### src/rtl/lc3b_types.sv
// Shared LC-3b types, including the branch predictor PHT counter and index types
// and the FSM encoding used by the PHT update sequencer.
package lc3b_types;

    typedef logic [15:0] lc3b_word;

    typedef logic [9:0] pht_idx_t;
    typedef logic [1:0] pht_ctr_t;

    localparam pht_ctr_t PHT_WEAK_NT = 2'b01;
    localparam pht_ctr_t PHT_CTR_MAX = 2'b11;

    // One resolved branch as buffered between writeback and the PHT update.
    typedef struct packed {
        lc3b_word pc;
        logic     taken;
    } br_outcome_t;

    typedef enum logic {
        UPD_CLEAR,
        UPD_RUN
    } upd_state_e;

endpackage

### src/rtl/br_update_fifo.sv
// Small outcome FIFO between writeback and the PHT update pipeline.
// The caller never pushes when full and never pops when empty.
module br_update_fifo
    import lc3b_types::*;
#(
    parameter int DEPTH = 4
) (
    input  logic                     clk,
    input  logic                     reset,
    input  logic                     push,
    input  br_outcome_t              push_data,
    input  logic                     pop,
    output br_outcome_t              head,
    output logic [$clog2(DEPTH):0]   count,
    output logic                     empty
);

    localparam int PTR_W = $clog2(DEPTH);

    br_outcome_t      mem [DEPTH];
    logic [PTR_W-1:0] wr_ptr;
    logic [PTR_W-1:0] rd_ptr;

    always_ff @(posedge clk) begin
        if (reset) begin
            wr_ptr <= '0;
            rd_ptr <= '0;
            count  <= '0;
        end else begin
            if (push) wr_ptr <= wr_ptr + 1'b1;
            if (pop)  rd_ptr <= rd_ptr + 1'b1;
            case ({push, pop})
                2'b10:   count <= count + 1'b1;
                2'b01:   count <= count - 1'b1;
                default: count <= count;
            endcase
        end
    end

    always_ff @(posedge clk) begin
        if (push) mem[wr_ptr] <= push_data;
    end

    assign head  = mem[rd_ptr];
    assign empty = (count == '0);

endmodule

### src/rtl/br_pred_update_ctrl.sv
// Write-side sequencer for the global branch predictor PHT and BHR: clears the
// table after reset, then applies buffered branch outcomes as counter read-modify-writes.
module br_pred_update_ctrl
    import lc3b_types::*;
#(
    parameter int DEPTH = 4,
    parameter int IDX_W = 10
) (
    input  logic             clk,
    input  logic             reset,
    input  logic             wb_valid,
    input  lc3b_word         wb_pc,
    input  logic             wb_taken,
    output logic             wb_stall,
    input  logic             pht_busy,
    output logic [IDX_W-1:0] pht_ridx,
    input  logic [1:0]       pht_rdata,
    output logic             pht_we,
    output logic [IDX_W-1:0] pht_widx,
    output logic [1:0]       pht_wdata,
    output logic [2:0]       bhr_out,
    output logic             init_done
);

    localparam int CNT_W = $clog2(DEPTH) + 1;

    function automatic pht_ctr_t sat_update(input pht_ctr_t ctr, input logic taken);
        pht_ctr_t nxt;
        nxt = ctr;
        if (taken && ctr != PHT_CTR_MAX)
            nxt = ctr + 2'd1;
        else if (!taken && ctr != 2'b00)
            nxt = ctr - 2'd1;
        return nxt;
    endfunction

    upd_state_e  state;
    pht_idx_t    clr_idx;
    logic [2:0]  bhr;

    br_outcome_t     head;
    logic [CNT_W-1:0] fifo_count;
    logic            fifo_empty;
    logic            push_p0;
    logic            pop_p0;
    pht_idx_t        idx_p0;

    logic            vld_p1;
    logic            held_p1;
    logic            taken_p1;
    pht_idx_t        idx_p1;
    pht_ctr_t        hold_ctr_p1;
    pht_ctr_t        upd_ctr_p1;

    logic            vld_p2;
    pht_idx_t        idx_p2;
    pht_ctr_t        ctr_p2;

    logic            clr_we;
    logic            w_we;
    logic            unused_pc_bits;

    br_update_fifo #(.DEPTH(DEPTH)) u_fifo (
        .clk       (clk),
        .reset     (reset),
        .push      (push_p0),
        .push_data ({wb_pc, wb_taken}),
        .pop       (pop_p0),
        .head      (head),
        .count     (fifo_count),
        .empty     (fifo_empty)
    );

    // Stage R: W never stalls when the port is free, so R may pop on any free cycle.
    assign wb_stall = (fifo_count == CNT_W'(DEPTH));
    assign push_p0  = wb_valid && !wb_stall;
    assign pop_p0   = !reset && (state == UPD_RUN) && !fifo_empty && !pht_busy;
    assign idx_p0   = {head.pc[7:1], bhr};
    assign pht_ridx = pop_p0 ? idx_p0 : '0;
    assign unused_pc_bits = ^{head.pc[15:8], head.pc[0]};

    // Stage W: the PHT returns old data on read-during-write, so forward last cycle's write.
    always_comb begin
        upd_ctr_p1 = hold_ctr_p1;
        if (!held_p1) begin
            if (vld_p2 && idx_p2 == idx_p1)
                upd_ctr_p1 = sat_update(ctr_p2, taken_p1);
            else
                upd_ctr_p1 = sat_update(pht_rdata, taken_p1);
        end
    end

    assign clr_we    = !reset && (state == UPD_CLEAR) && !pht_busy;
    assign w_we      = !reset && vld_p1 && !pht_busy;
    assign pht_we    = clr_we || w_we;
    assign pht_widx  = clr_we ? clr_idx : (w_we ? idx_p1 : '0);
    assign pht_wdata = clr_we ? PHT_WEAK_NT : (w_we ? upd_ctr_p1 : '0);
    assign bhr_out   = bhr;
    assign init_done = (state == UPD_RUN);

    always_ff @(posedge clk) begin
        if (reset) begin
            state   <= UPD_CLEAR;
            clr_idx <= '0;
            bhr     <= '0;
            vld_p1  <= 1'b0;
            held_p1 <= 1'b0;
            vld_p2  <= 1'b0;
        end else begin
            if (clr_we) begin
                clr_idx <= clr_idx + 10'd1;
                if (clr_idx == '1) state <= UPD_RUN;
            end
            if (pop_p0) bhr <= {bhr[1:0], head.taken};
            vld_p1  <= pop_p0 || (vld_p1 && !w_we);
            held_p1 <= vld_p1 && pht_busy;
            vld_p2  <= w_we;
        end
    end

    // Stage W / forwarding payload
    always_ff @(posedge clk) begin
        if (pop_p0) begin
            idx_p1   <= idx_p0;
            taken_p1 <= head.taken;
        end
        if (vld_p1 && pht_busy) hold_ctr_p1 <= upd_ctr_p1;
        if (w_we) begin
            idx_p2 <= idx_p1;
            ctr_p2 <= upd_ctr_p1;
        end
    end

endmodule

### config.mk
export PLATFORM = asap7
export DESIGN_NAME = br_pred_update_ctrl
export DESIGN_NICKNAME = d
export VERILOG_FILES = /design/src/rtl/lc3b_types.sv /design/src/rtl/br_update_fifo.sv /design/src/rtl/br_pred_update_ctrl.sv
export SDC_FILE = /design/constraint.sdc
export NUM_CORES = 1
export LEC_CHECK = 0
export ABC_AREA = 1
export BUFFER_PORTS_ARGS = -buffer_cell BUFx2_ASAP7_75t_R
export CAP_MARGIN = 20
export CELL_PAD_IN_SITES_DETAIL_PLACEMENT = 1
export CELL_PAD_IN_SITES_GLOBAL_PLACEMENT = 1
export CORE_UTILIZATION = 46
export CORNER = TC
export DETAILED_ROUTE_END_ITERATION = 16
export GPL_TIMING_DRIVEN = 0
export PLACE_DENSITY_LB_ADDON = 0.15
export SYNTH_ARGS = -nofsm -noshare
export SYNTH_HDL_FRONTEND = slang
export SYNTH_SLANG_ARGS = --single-unit
### constraint.sdc
# times in ps, capacitances in fF
create_clock -name clk -period 330 [get_ports clk]
set_clock_uncertainty 10 [all_clocks]
set_input_delay 66 -clock clk [delete_from_list [all_inputs] [get_ports clk]]
set_output_delay 66 -clock clk [all_outputs]
set_load 10 [all_outputs]
== After elaboration in Yosys (flattened, before gate mapping) ==
Memory sizes are Yosys's and may differ from the RTL's. A register that Yosys moved wholly into a read port is not among the register bits.
Cells that the tools add are included.

* Register bits: 49
* Memory bits (writable): 68
* Bits of input ports: 23
* Output and inout bits: 28
* Logic and storage cells: 76
* Memories kept: 1

{| class="wikitable"
|+ Memory list
! memory !! depth !! bits a word !! read ports !! clocked after Yosys merged registers in !! write ports !! line !! text
|-
| u_fifo.mem || 4 || 17 || 1 || 1 || 1 || br_update_fifo.sv:20 || <nowiki>br_outcome_t mem [DEPTH];</nowiki>
|}

* Add/sub/neg operators: 9
* Equality and inequality tests: 7
* Muxes and demuxes: 16
* Bitwise gates (word level): 1
* Reductions and logical operators: 28

{| class="wikitable"
|+ Operators with widths
! kind !! number
|-
| 2-to-1 mux 10 bit || 3
|-
| 2-to-1 mux 2 bit || 10
|-
| logical AND 1 bit || 15
|-
| adder 10 x 1 -> 10 bit (second input constant) || 1
|-
| == test 10 bit || 1
|-
| == test 10 bit (second input constant) || 1
|-
| adder 2 x 1 -> 2 bit (second input constant) || 4
|-
| logical NOT 1 bit || 6
|-
| one-hot mux 3 bit (2 select lines) || 1
|-
| nonzero test 2 bit || 3
|-
| inequality test 2 bit (second input constant) || 2
|-
| subtractor 2 x 1 -> 2 bit (second input constant) || 2
|-
| adder 3 x 1 -> 3 bit (second input constant) || 1
|-
| == test 3 bit (second input constant) || 1
|-
| logical NOT 3 bit || 1
|-
| subtractor 3 x 1 -> 3 bit (second input constant) || 1
|-
| == test 2 x 1 -> 1 bit (second input constant) || 1
|-
| == test 2 bit (second input constant) || 1
|-
| logical OR 1 bit || 2
|-
| 2-to-1 mux 1 bit || 2
|-
| AND reduction 2 bit || 1
|-
| NOT 1 bit || 1
|}

== Depth between registers and ports, before layout ==
Gate-level depths: netlist (run 1).

* Depth after elaboration: 8
* Depth in mapped cells: 10
* Gate-level depth less buffers: 8

== Modules after synthesis ==
From an unflattened synthesis (run 1), not the netlist that was laid out.

* Cell total of the unflattened synthesis: 619
* Area total of the unflattened synthesis: 79.826 um^2

{| class="wikitable"
|+ Modules (own cells, without submodules)
! module !! times used !! cells an instance !! area each (um^2) !! seq. area each (um^2)
|-
| br_update_fifo || 1 || 369 || 48.668 || 22.453
|-
| br_pred_update_ctrl || 1 || 250 || 31.157 || 12.247
|}

== Worst setup path after synthesis (run 1) ==
OpenSTA, ideal clock, no wires.

* Kind: in2out
* Start point: input reset
* End point: output pht_widx[2]
* Data arrival time: 260.9 ps
* Data required time: 254.0 ps
* Setup slack: -6.9 ps
* Stages: 7
* Buffers on the path: 3
* Path through: BUFx6f INVx3 BUFx3 AND3x2 BUFx4f AND2x2 AO21x1

* Word-level cells in the longest chain between the ends: 5
* Elaborated cells between the ends (all ways): 7
* Those cells by class: mux: 2; reduce/logical: 5

{| class="wikitable"
|+ Ends and longest elaborated chain
! item !! line !! text
|-
| start: declaration || br_pred_update_ctrl.sv:10 || <nowiki>input logic reset,</nowiki>
|-
| logical NOT 1 bit * || br_pred_update_ctrl.sv:93, br_pred_update_ctrl.sv:94 ||
|-
| logical AND 1 bit (2 in a row) || br_pred_update_ctrl.sv:94 || <nowiki>assign w_we = !reset && vld_p1 && !pht_busy;</nowiki>
|-
| 2-to-1 mux 10 bit || br_pred_update_ctrl.sv:96 || <nowiki>assign pht_widx = clr_we ? clr_idx : (w_we ? idx_p1 : '0);</nowiki>
|-
| 2-to-1 mux 10 bit * || br_pred_update_ctrl.sv:96 ||
|-
| end: declaration || br_pred_update_ctrl.sv:19 || <nowiki>output logic [IDX_W-1:0] pht_widx,</nowiki>
|}

Mark *: on every way between the ends. The rest lies on a longest branch, timed or not.

== Final worst setup path (run 1) ==
* Start point: register idx_p1[0]
* End point: output pht_wdata[1]

* Word-level cells in the longest chain between the ends: 6

{| class="wikitable"
|+ Ends and longest elaborated chain
! item !! line !! text
|-
| start: declaration || br_pred_update_ctrl.sv:51 || <nowiki>pht_idx_t idx_p1;</nowiki>
|-
| start signal: assignment || br_pred_update_ctrl.sv:124 || <nowiki>idx_p1 <= idx_p0;</nowiki>
|-
| == test 10 bit || br_pred_update_ctrl.sv:86 || <nowiki>if (vld_p2 && idx_p2 == idx_p1)</nowiki>
|-
| logical AND 1 bit || br_pred_update_ctrl.sv:86 ||
|-
| 2-to-1 mux 2 bit || br_pred_update_ctrl.sv:86 ||
|-
| 2-to-1 mux 2 bit || br_pred_update_ctrl.sv:85 || <nowiki>if (!held_p1) begin</nowiki>
|-
| 2-to-1 mux 2 bit (2 in a row) || br_pred_update_ctrl.sv:97 || <nowiki>assign pht_wdata = clr_we ? PHT_WEAK_NT : (w_we ? upd_ctr_p1 : '0);</nowiki>
|-
| end: declaration || br_pred_update_ctrl.sv:20 || <nowiki>output logic [1:0] pht_wdata,</nowiki>
|}

Every way passes these cells.

==> results of run 1 <==
-- kinds of logic (layout without fill, tap and decap cells) --
family,after synthesis,after routing,synth area share (%)
flops,83,83,39.67
simple gates,140,141,21.92
fa+ha+maj,4,4,0.8604
buf+inv,115,208,11.62
xor+xnor,17,17,4.469
compound gates,133,133,21.46
-- power by group through the flow --
| stage | clock network (W) | registers (W) | logic [W] |
|---|---|---|---|
| floorplan | 0 | 0.000382 | 0.000106 |
| global placement | 0 | 0.000384 | 0.000116 |
| detailed placement | 0 | 0.000384 | 0.000118 |
| CTS | 0.000195 | 0.000370 | 0.000127 |
| global route | 0.000203 | 0.000372 | 0.000135 |
| finish | 0.000193 | 0.000370 | 0.000128 |
-- what timing repair did --
item / CTS / global route
pin swaps: 7 / 4
hold endpoints to repair: 1 / 0
gates resized for setup: 107 / 4
endpoints found under the setup margin: 23 / 23
setup buffers: 27 / 6
cloned: 5 / 0
hold buffers: 2 / 0
-- metrics by stage --
step	hold slack [ps]	TNS, ps	area (um^2)	total power (W)	util, %
floorplan	47.30	0	61.09	0.0004882	-
global placement	49.21	-304.1	66.46	0.0005001	51.19
detailed placement	53.16	-334.1	66.46	0.0005022	51.19
CTS	10.40	-290.9	74.50	0.0006920	57.39
global route	11.65	-486.6	75.25	0.0007097	57.96
finish	12.77	-251.7	75.25	0.0006913	57.96
-- Yosys cell counts, types with 2 or more instances --
library cell / instances
INVx1: 85
BUFx6f: 7
AND3x1: 12
AOI21x1: 10
BUFx3: 5
BUFx12f: 3
AO21x2: 9
OAI21x1: 6
AND2x4: 4
INVx2: 6
OA21x2: 45
MAJx2: 4
AO21x1: 60
XNOR2x2: 10
XOR2x2: 7
AND2x2: 19
BUFx2: 6
NAND2x1: 27
NOR2x1: 55
AND3x2: 3
NAND3x1: 2
NOR2x2: 4
DFFHQNx1: 83
OR3x1: 8
-- worst max-delay path, cell delays in order, from the launching register on --
cell and delay [ps]:
DFFHQNx1 67, XNOR2x2 41, NAND2x1 15, NOR2x1 16, NAND3x1 20, NAND2x1 15, AOI21x1 21, NOR2x1 17
BUFx6f 25
-- path summary, 6_finish.rpt --
path	startpoint	end	slack [ps]
max	idx_p1[0]$_DFFE_PP_	pht_wdata[1]	-48
min	reset	u_fifo.count[0]$_SDFFE_PP0P_	13
max reg2reg	u_fifo.count[0]$_SDFFE_PP0P_	u_fifo.mem[3][0]$_DFFE_PP_	44
min reg2reg	clr_idx[8]$_SDFFE_PP0P_	clr_idx[8]$_SDFFE_PP0P_	52
-- layer usage --
layer | wire length [um] | share of wire (%) | track usage, %
M7 | 0 | 0 | 0
M6 | 0 | 0 | 0
M5 | 37 | 2.9 | 3.093
M4 | 47 | 3.7 | 1.788
M3 | 669 | 53 | 19.35
M2 | 510 | 40 | 18.83
-- final cells by class --
type	instances	area (um^2)	share of cell area, %
plain buffers	21	3.164	4.205
flip-flops and latches	83	24.22	32.18
inverters	93	4.389	5.832
repair buffers	78	8.661	11.51
clock buffers	15	1.750	2.325
multi-input cells	295	30.52	40.55
well taps	84	2.449	3.255
repair inverters	1	0.1021	0.1356
-- sequential cells by signal, summed over array words and instances (netlist names), named ones only --
name and flops:
held_p1 1, taken_p1 1, clr_idx 10, vld_p2 1
vld_p1 1, bhr_out 3, u_fifo.rd_ptr 2, idx_p1 10
u_fifo.wr_ptr 2, u_fifo.count 3, hold_ctr_p1 2, ctr_p2 2
idx_p2 10, u_fifo.mem 32, init_done 1
==> run summary, run 1 <==
Outcome = finished, violations left
Violated checks = negative setup slack
Routed Antenna Nets = 0
Die Y = 13.52 um
Async S/R FF share, synth = 0%
Final net count = 605
Worst slack, placed = -33.92 ps
Clock transition at path regs = 24 ps
Max_cap viols = 0
Clock latency at the later pin of the worst-skew pair = 64 ps
Iteration-0 DRC count of the detailed router = 88
Tmin final = 378.3 ps
Hold path cells = 3
Ports = 51
Non-Filler Instances = 670
Count of final hold-check violations = 0
Area delta synth->final = 23.35%
Inserted Clock Buffers = 9
Root buffer cell = BUFx4
Ranking of synthesized cells by area = DFFHQNx1 40%, AO21x1 8.6%, NOR2x1 7.9%, OA21x2 7.5%, INVx1 6.1%
Cell-internal power = 0.0005160 W
Share of post-route cells with drive strength above 1 = 41.81%
R2R cell count = 9
First-pass GRT wire length = 2002 um
Max clock buf depth = 2
Wire length per cell = 1.887 um
Clock share of power = 28.0%
VDD IR max = 3.212 mV
Pin count of the biggest net entering global routing = 13
LEAKAGE = 86.02 nW
Worst-Margin Slew = 58.44 ps
Commonest non-fill, non-tap cell in the layout = INVx1
Final wirelength = 1264 um
Max FO, Critical Path = 3
Fillcell total = 962
Seq cells post-synth = 83
# diodes = 0
CP Data Required Time = 254 ps
Syn Area/Cell = 0.1240 um^2
Initial Utilization = 46.99%
Critical Path Start Type = flip-flop
Final Worst Setup Slack = -48.33 ps
Area share of the largest cell type after synthesis = 39.67%
1st-pass router iterations = 4
Gpl congestion = 0.5341
H-Tree Depth = 3
Library cells used by synthesis = 36
Slew HR = 81.74%
Die ar. = 182.7 um^2
Hold crit path type = in2reg
Vias in the first global route = 4,135
Total GRT Usage = 8.896%
Sequential share of power = 53.5%
Count of buffers from port buffering = 40
Clk sinks = 83
Yosys top cell by area = DFFHQNx1
CP Data Arrival Time = 302 ps
Row count = 42
Switching share of power = 25.35%
Cell Area, Synth = 61.00 um^2
DRC viols = 0
P_sw = 0.0001752 W
Synth Flop Type = DFFHQNx1
Post-DP HPWL = 883 um
Core Box Area = 129.8 um^2
Placed Cells = 616
Final period util = 114.6%
CTS tree = done
DR vias = 4,173
Crit. End Element = output port
# setup viols final = 19
Worst Setup Path Type = reg2out
Register area share after synthesis = 39.67%
Syn Inst Count = 492
GRT Residual Overflow = 0
Die Wd = 13.52 um
Comb power frac = 18.5%
RSZ-0062 raised after global routing = yes
PwrDens = 9188 nW/um^2
Commonest non-fill, non-tap cells in the layout = 83 x INVx1, 82 x DFFHQNx1, 54 x NOR2x1, 54 x AO21x1, 45 x OA21x2
Syn nets = 515
Vias/cell = 6.228
Fin. max-slew vios = 0
Synth Warn # = 1
Fmax = 2.643 GHz
(Power assumes the default switching activity.)
==> run 2, diff against run 1 <==
Settings changed: CELL_PAD_IN_SITES_DETAIL_PLACEMENT 1 to default, CELL_PAD_IN_SITES_GLOBAL_PLACEMENT 1 to default, CORE_UTILIZATION 46 to 61.
Clock period 330 ps to 470 ps, I/O delays scaled along.
==> run 2 against run 1 <==
Power is 27% lower. Die area is 21% lower. The run now ends clean. Via count is 6.5% lower. Sequential cell count stayed put. Largest cell class unchanged.
==> run summary, run 2 (synthesis gave the netlist of run 1 again) <==
PwrDens = 7369 nW/um^2
Total power = 0.0005030 W
Die ar. = 144.0 um^2
Post-DP HPWL = 794.4 um
Clock transition at path regs = 42 ps
Vias in the first global route = 3,816
Commonest non-fill, non-tap cell in the layout = INVx1
Final net count = 566
Comb power frac = 16.5%
Tmin final = 434.4 ps
Share of post-route cells with drive strength above 1 = 35.95%
Non-Filler Instances = 620
Placed Cells = 604
Wire length per cell = 1.671 um
VDD IR max = 4.890 mV
# diodes = 0
Core Box Area = 96.58 um^2
Post-CTS Hold Fix Bufs = 0
Count of buffers from port buffering = 40
Fmax = 2.302 GHz
Largest register FFs = 32
Clk sinks = 83
Reg area = 24.20 um^2
Worst Setup Path Type = reg2out
P_sw = 0.0001227 W
Outcome = completed
Final Worst Setup Slack = 35.55 ps
Cell-internal power = 0.0003803 W
Count of final hold-check violations = 0
Commonest non-fill, non-tap cells in the layout = 85 x INVx1, 83 x DFFHQNx1, 60 x AO21x1, 56 x BUFx2, 55 x NOR2x1
Fin. max-slew vios = 0
CP Data Required Time = 366 ps
Area delta synth->final = 11.90%
Root buffer cell = BUFx2
Iteration-0 DRC count of the detailed router = 49
Ports = 51
# setup viols final = 0
DRC viols = 0
Switching share of power = 24.39%
CTS tree = done
Slew HR = 81.31%
Clock share of power = 31.9%
Hold crit path type = in2reg
DR vias = 3,901
Pin count of the biggest net entering global routing = 14
Critical Path Start Type = flip-flop
GRT Residual Overflow = 0
Multi-input gate area = 29.71 um^2
Worst slack, placed = 55.66 ps
Post-CTS Resized = 0
Final wirelength = 1036 um
First-pass GRT wire length = 1720 um
Row count = 36
Vias/cell = 6.292
RSZ-0062 raised after global routing = no
Initial Utilization = 63.16%
Clock latency at the later pin of the worst-skew pair = 69 ps
Final period util = 92.44%
Total GRT Usage = 9.165%
LEAKAGE = 68.53 nW
Top sig layer = M5
WL M3 = 549 um
H-Tree Depth = 3
Worst-Margin Slew = 59.80 ps
Top reg by flops = u_fifo.mem
1st-pass router iterations = 3
Fillcell total = 509
Crit. End Element = output port
Max_cap viols = 0
Die Y = 12 um
Routed Antenna Nets = 0
CP Data Arrival Time = 330 ps
Post-CTS Setup Bufs = 0
Die Wd = 12 um
Gpl congestion = 0.5538
DRT M2 WL = 391 um
Max clock buf depth = 2
TNS Setup = 0 ps
Sequential share of power = 51.6%
Inserted Clock Buffers = 9
Max FO, Critical Path = 10
Routed M4 length = 68 um
## run 2: cell count changes in the layout (fill, tap and decap cells not counted), moves of 5 or more
| cell | previous run | this run |
|---|---|---|
| BUFx3 | 31 | 5 |
| AO21x1 | 54 | 60 |
| BUFx6f | 35 | 7 |
| AND2x4 | 10 | 4 |
| AND2x2 | 13 | 19 |
| BUFx12f | 8 | 3 |
| AO21x2 | 15 | 9 |
| BUFx2 | 24 | 56 |
| BUFx4 | 9 | 0 |
## run 2: final cells by class
| cell class | count | area share, % |
|---|---|---|
| Timing Repair Buffer | 40 | 4.272 |
| Sequential cell | 83 | 35.45 |
| Inverter | 93 | 6.279 |
| Multi-Input combinational cell | 294 | 43.53 |
| Clock buffer | 16 | 3.289 |
| Tap cell | 72 | 3.076 |
| Buffer | 22 | 4.101 |
## run 2: power by group through the flow
| stage | Combinational (W) | Sequential, W | Clock, W |
|---|---|---|---|
| after floorplan | 0.0000744 | 0.000268 | 0 |
| after global placement | 0.0000811 | 0.000269 | 0 |
| after detailed placement | 0.0000821 | 0.000270 | 0 |
| after CTS | 0.0000829 | 0.000260 | 0.000161 |
| after global routing | 0.0000874 | 0.000261 | 0.000168 |
| final | 0.0000828 | 0.000260 | 0.000161 |
## run 2: worst max-delay path, stage by stage (launching register included)
cell      delay, ps
DFFHQNx1         81
AND3x1           43
NOR2x2           29
BUFx3            38
OA21x2           27
BUFx2            36
## run 2: final timing paths
path / from / endpoint / slack, ps / cells past startpoint
min: reset / init_done$_SDFFE_PP0P_ / 19 / 2
max reg2reg: u_fifo.count[0]$_SDFFE_PP0P_ / u_fifo.mem[2][0]$_DFFE_PP_ / 181 / 8
min reg2reg: clr_idx[8]$_SDFFE_PP0P_ / clr_idx[8]$_SDFFE_PP0P_ / 49 / 1
max: u_fifo.count[0]$_SDFFE_PP0P_ / pht_ridx[7] / 36 / 5
## run 2: per-stage QoR
step                hold slack, ps  util (%)  cell area, um^2
CTS                          17.15     70.68            68.26
floorplan                    47.30         -            61.00
detailed placement           50.72     68.36            66.02
finish                       19.33     70.68            68.26
global route                 14.47     70.68            68.26
global placement             49.18     68.36            66.02
## run 2: per-layer routing
layer,up-vias,track usage [%]
M1,1636,-
M2,2074,19.02
M3,155,19.82
M4,36,3.367
M5,0,2.245
M6,0,0
M7,-,0
==> run 3, diff against run 2 <==
Settings changed: CTS_BUF_LIST from default to BUFx16f_ASAP7_75t_R.
==> run 3 against run 2 <==
Power is 19% higher. Cell count stayed put. Via count is 0.31% higher. Critical path type is now in2out. Critical endpoint is now pht_widx[7].
==> run summary, run 3 (synthesis gave the netlist of run 1 again) <==
Inserted Clock Buffers = 9
Clock share of power = 41.9%
Post-CTS Setup Bufs = 0
Reg-to-reg endpoint = u_fifo.mem[2][0]$_DFFE_PP_
Switching share of power = 23.20%
# setup viols final = 0
Routed M4 length = 64 um
PwrDens = 8554 nW/um^2
Area delta synth->final = 14.46%
DR vias = 3,913
R2R cell count = 8
Gpl congestion = 0.5538
Outcome = completed
Count of buffers from port buffering = 40
H-Tree Depth = 3
Post-CTS Hold Fix Bufs = 0
Cell Area, Placed = 66.02 um^2
Ports = 51
Root buffer cell = BUFx16f
P_sw = 0.0001386 W
Max incr delay on CP = 43 ps
Top sig layer = M5
Fillcell total = 501
Die Wd = 12 um
Fmax = 2.399 GHz
DRT M2 WL = 393 um
Multi-input gate area = 29.71 um^2
Commonest non-fill, non-tap cell in the layout = INVx1
Initial Utilization = 63.16%
CP Data Arrival Time = 313 ps
Slew HR = 81.00%
Iteration-0 DRC count of the detailed router = 38
Worst-Margin Slew = 60.79 ps
Worst path depth = 8
DRC viols = 0
Pin count of the biggest net entering global routing = 14
Core Box Area = 96.58 um^2
Crit path cell chain = BUFx6f -> INVx3 -> BUFx3 -> AND3x2 -> BUFx4f -> AND2x2 -> AO21x1 -> BUFx2
Vias in the first global route = 3,894
Hold_sp = reset
CTS tree = done
Largest register FFs = 32
Critical Path Start Type = primary input
1st-pass router iterations = 3
Vias/cell = 6.311
Clock transition at path regs = 11 ps
Routed Antenna Nets = 0
Post-DP HPWL = 794.4 um
Sum of buffers and inverters on the critical path = 5
Crit. End Element = output port
VDD IR max = 7.017 mV
Commonest non-fill, non-tap cells in the layout = 86 x INVx1, 83 x DFFHQNx1, 60 x AO21x1, 55 x NOR2x1, 46 x BUFx2
Clock latency at the later pin of the worst-skew pair = 48 ps
Tmin final = 416.8 ps
Top delay family on crit path = buffers and inverters
Die ar. = 144.0 um^2
Final net count = 566
Crit-path slowest cell = AND3x2
Total GRT Usage = 9.212%
First-pass GRT wire length = 1731 um
Worst R2R Setup Slack = 188 ps
Post-CTS Resized = 0
# diodes = 0
Max clock buf depth = 2
CP endpoint = pht_widx[7]
Share of post-route cells with drive strength above 1 = 35.77%
LEAKAGE = 71.39 nW
Worst Setup SP = reset
WL M3 = 549 um
Max FO, Critical Path = 10
GRT Residual Overflow = 0
Cell-internal power = 0.0004586 W
Design area = 69.82 um^2
Reg area = 24.20 um^2
Clk sinks = 83
Top reg by flops = u_fifo.mem
Row count = 36
Final wirelength = 1036 um
FF-to-FF Start = u_fifo.count[0]$_SDFFE_PP0P_
RSZ-0062 raised after global routing = no
Final period util = 88.69%
Comb power frac = 13.8%
Max_cap viols = 0
Die Y = 12 um
Sequential share of power = 44.3%
Hold crit path type = in2reg
Worst Setup Path Type = in2out
TNS Setup = 0 ps
CP Data Required Time = 366 ps
Count of final hold-check violations = 0
Wire length per cell = 1.671 um
Fin. max-slew vios = 0
==> run 3: cell count changes in the layout (fill, tap and decap cells not counted), sizes merged <==
cell and change:
BUF -5, INV +5
==> run 3: through the flow <==
| stage | hold slack (ps) | total power, W | util, % | setup slack (ps) | instances |
|---|---|---|---|---|---|
| finish | 49.65 | 0.0005973 | 72.30 | 53.16 | 620 |
| CTS | 48.39 | 0.0005986 | 72.30 | 54.18 | 620 |
| global route | 48.31 | 0.0006110 | 72.30 | 47.48 | 620 |
| floorplan | 47.30 | 0.0003428 | - | 77.08 | 492 |
| global placement | 49.18 | 0.0003504 | 68.36 | 56.47 | 604 |
| detailed placement | 50.72 | 0.0003518 | 68.36 | 55.66 | 604 |
==> run 3: metal layers <==
layer  vias to the layer above  GRT usage [%]
M1                        1636              -
M2                        2091          19.09
M3                         145          19.84
M4                          41          3.367
M5                           0          2.413
M6                           0              0
M7                           -              0
==> run 3: worst min path at each step <==
| stage | endpoint | slack (ps) | cells after the start |
|---|---|---|---|
| 2_1_floorplan | clr_idx[8]$_SDFFE_PP0P_ | 47 | 1 |
| 3_3_place_gp | clr_idx[8]$_SDFFE_PP0P_ | 49 | 1 |
| 3_5_place_dp | clr_idx[8]$_SDFFE_PP0P_ | 51 | 1 |
| 4_1_cts | init_done$_SDFFE_PP0P_ | 48 | 2 |
| 5_1_grt | init_done$_SDFFE_PP0P_ | 48 | 2 |
| 6_report | init_done$_SDFFE_PP0P_ | 50 | 2 |
==> run 3: cell type report <==
class                      instances  area share [%]
sequential                        83           34.66
tap                               72           3.007
clock buffer                      11           5.053
multi-input combinational        294           42.56
clock inverter                     5          0.3967
buffer                            22           4.009
inverter                          93           6.139
timing repair buffer              40           4.176
==> run 3: power by group through the flow <==
| stage | clock [W] | combinational [W] | sequential (W) |
|---|---|---|---|
| floorplan | 0 | 0.0000744 | 0.000268 |
| global placement | 0 | 0.0000811 | 0.000269 |
| detailed placement | 0 | 0.0000821 | 0.000270 |
| CTS | 0.000251 | 0.0000828 | 0.000265 |
| global route | 0.000258 | 0.0000873 | 0.000266 |
| finish | 0.000250 | 0.0000827 | 0.000264 |
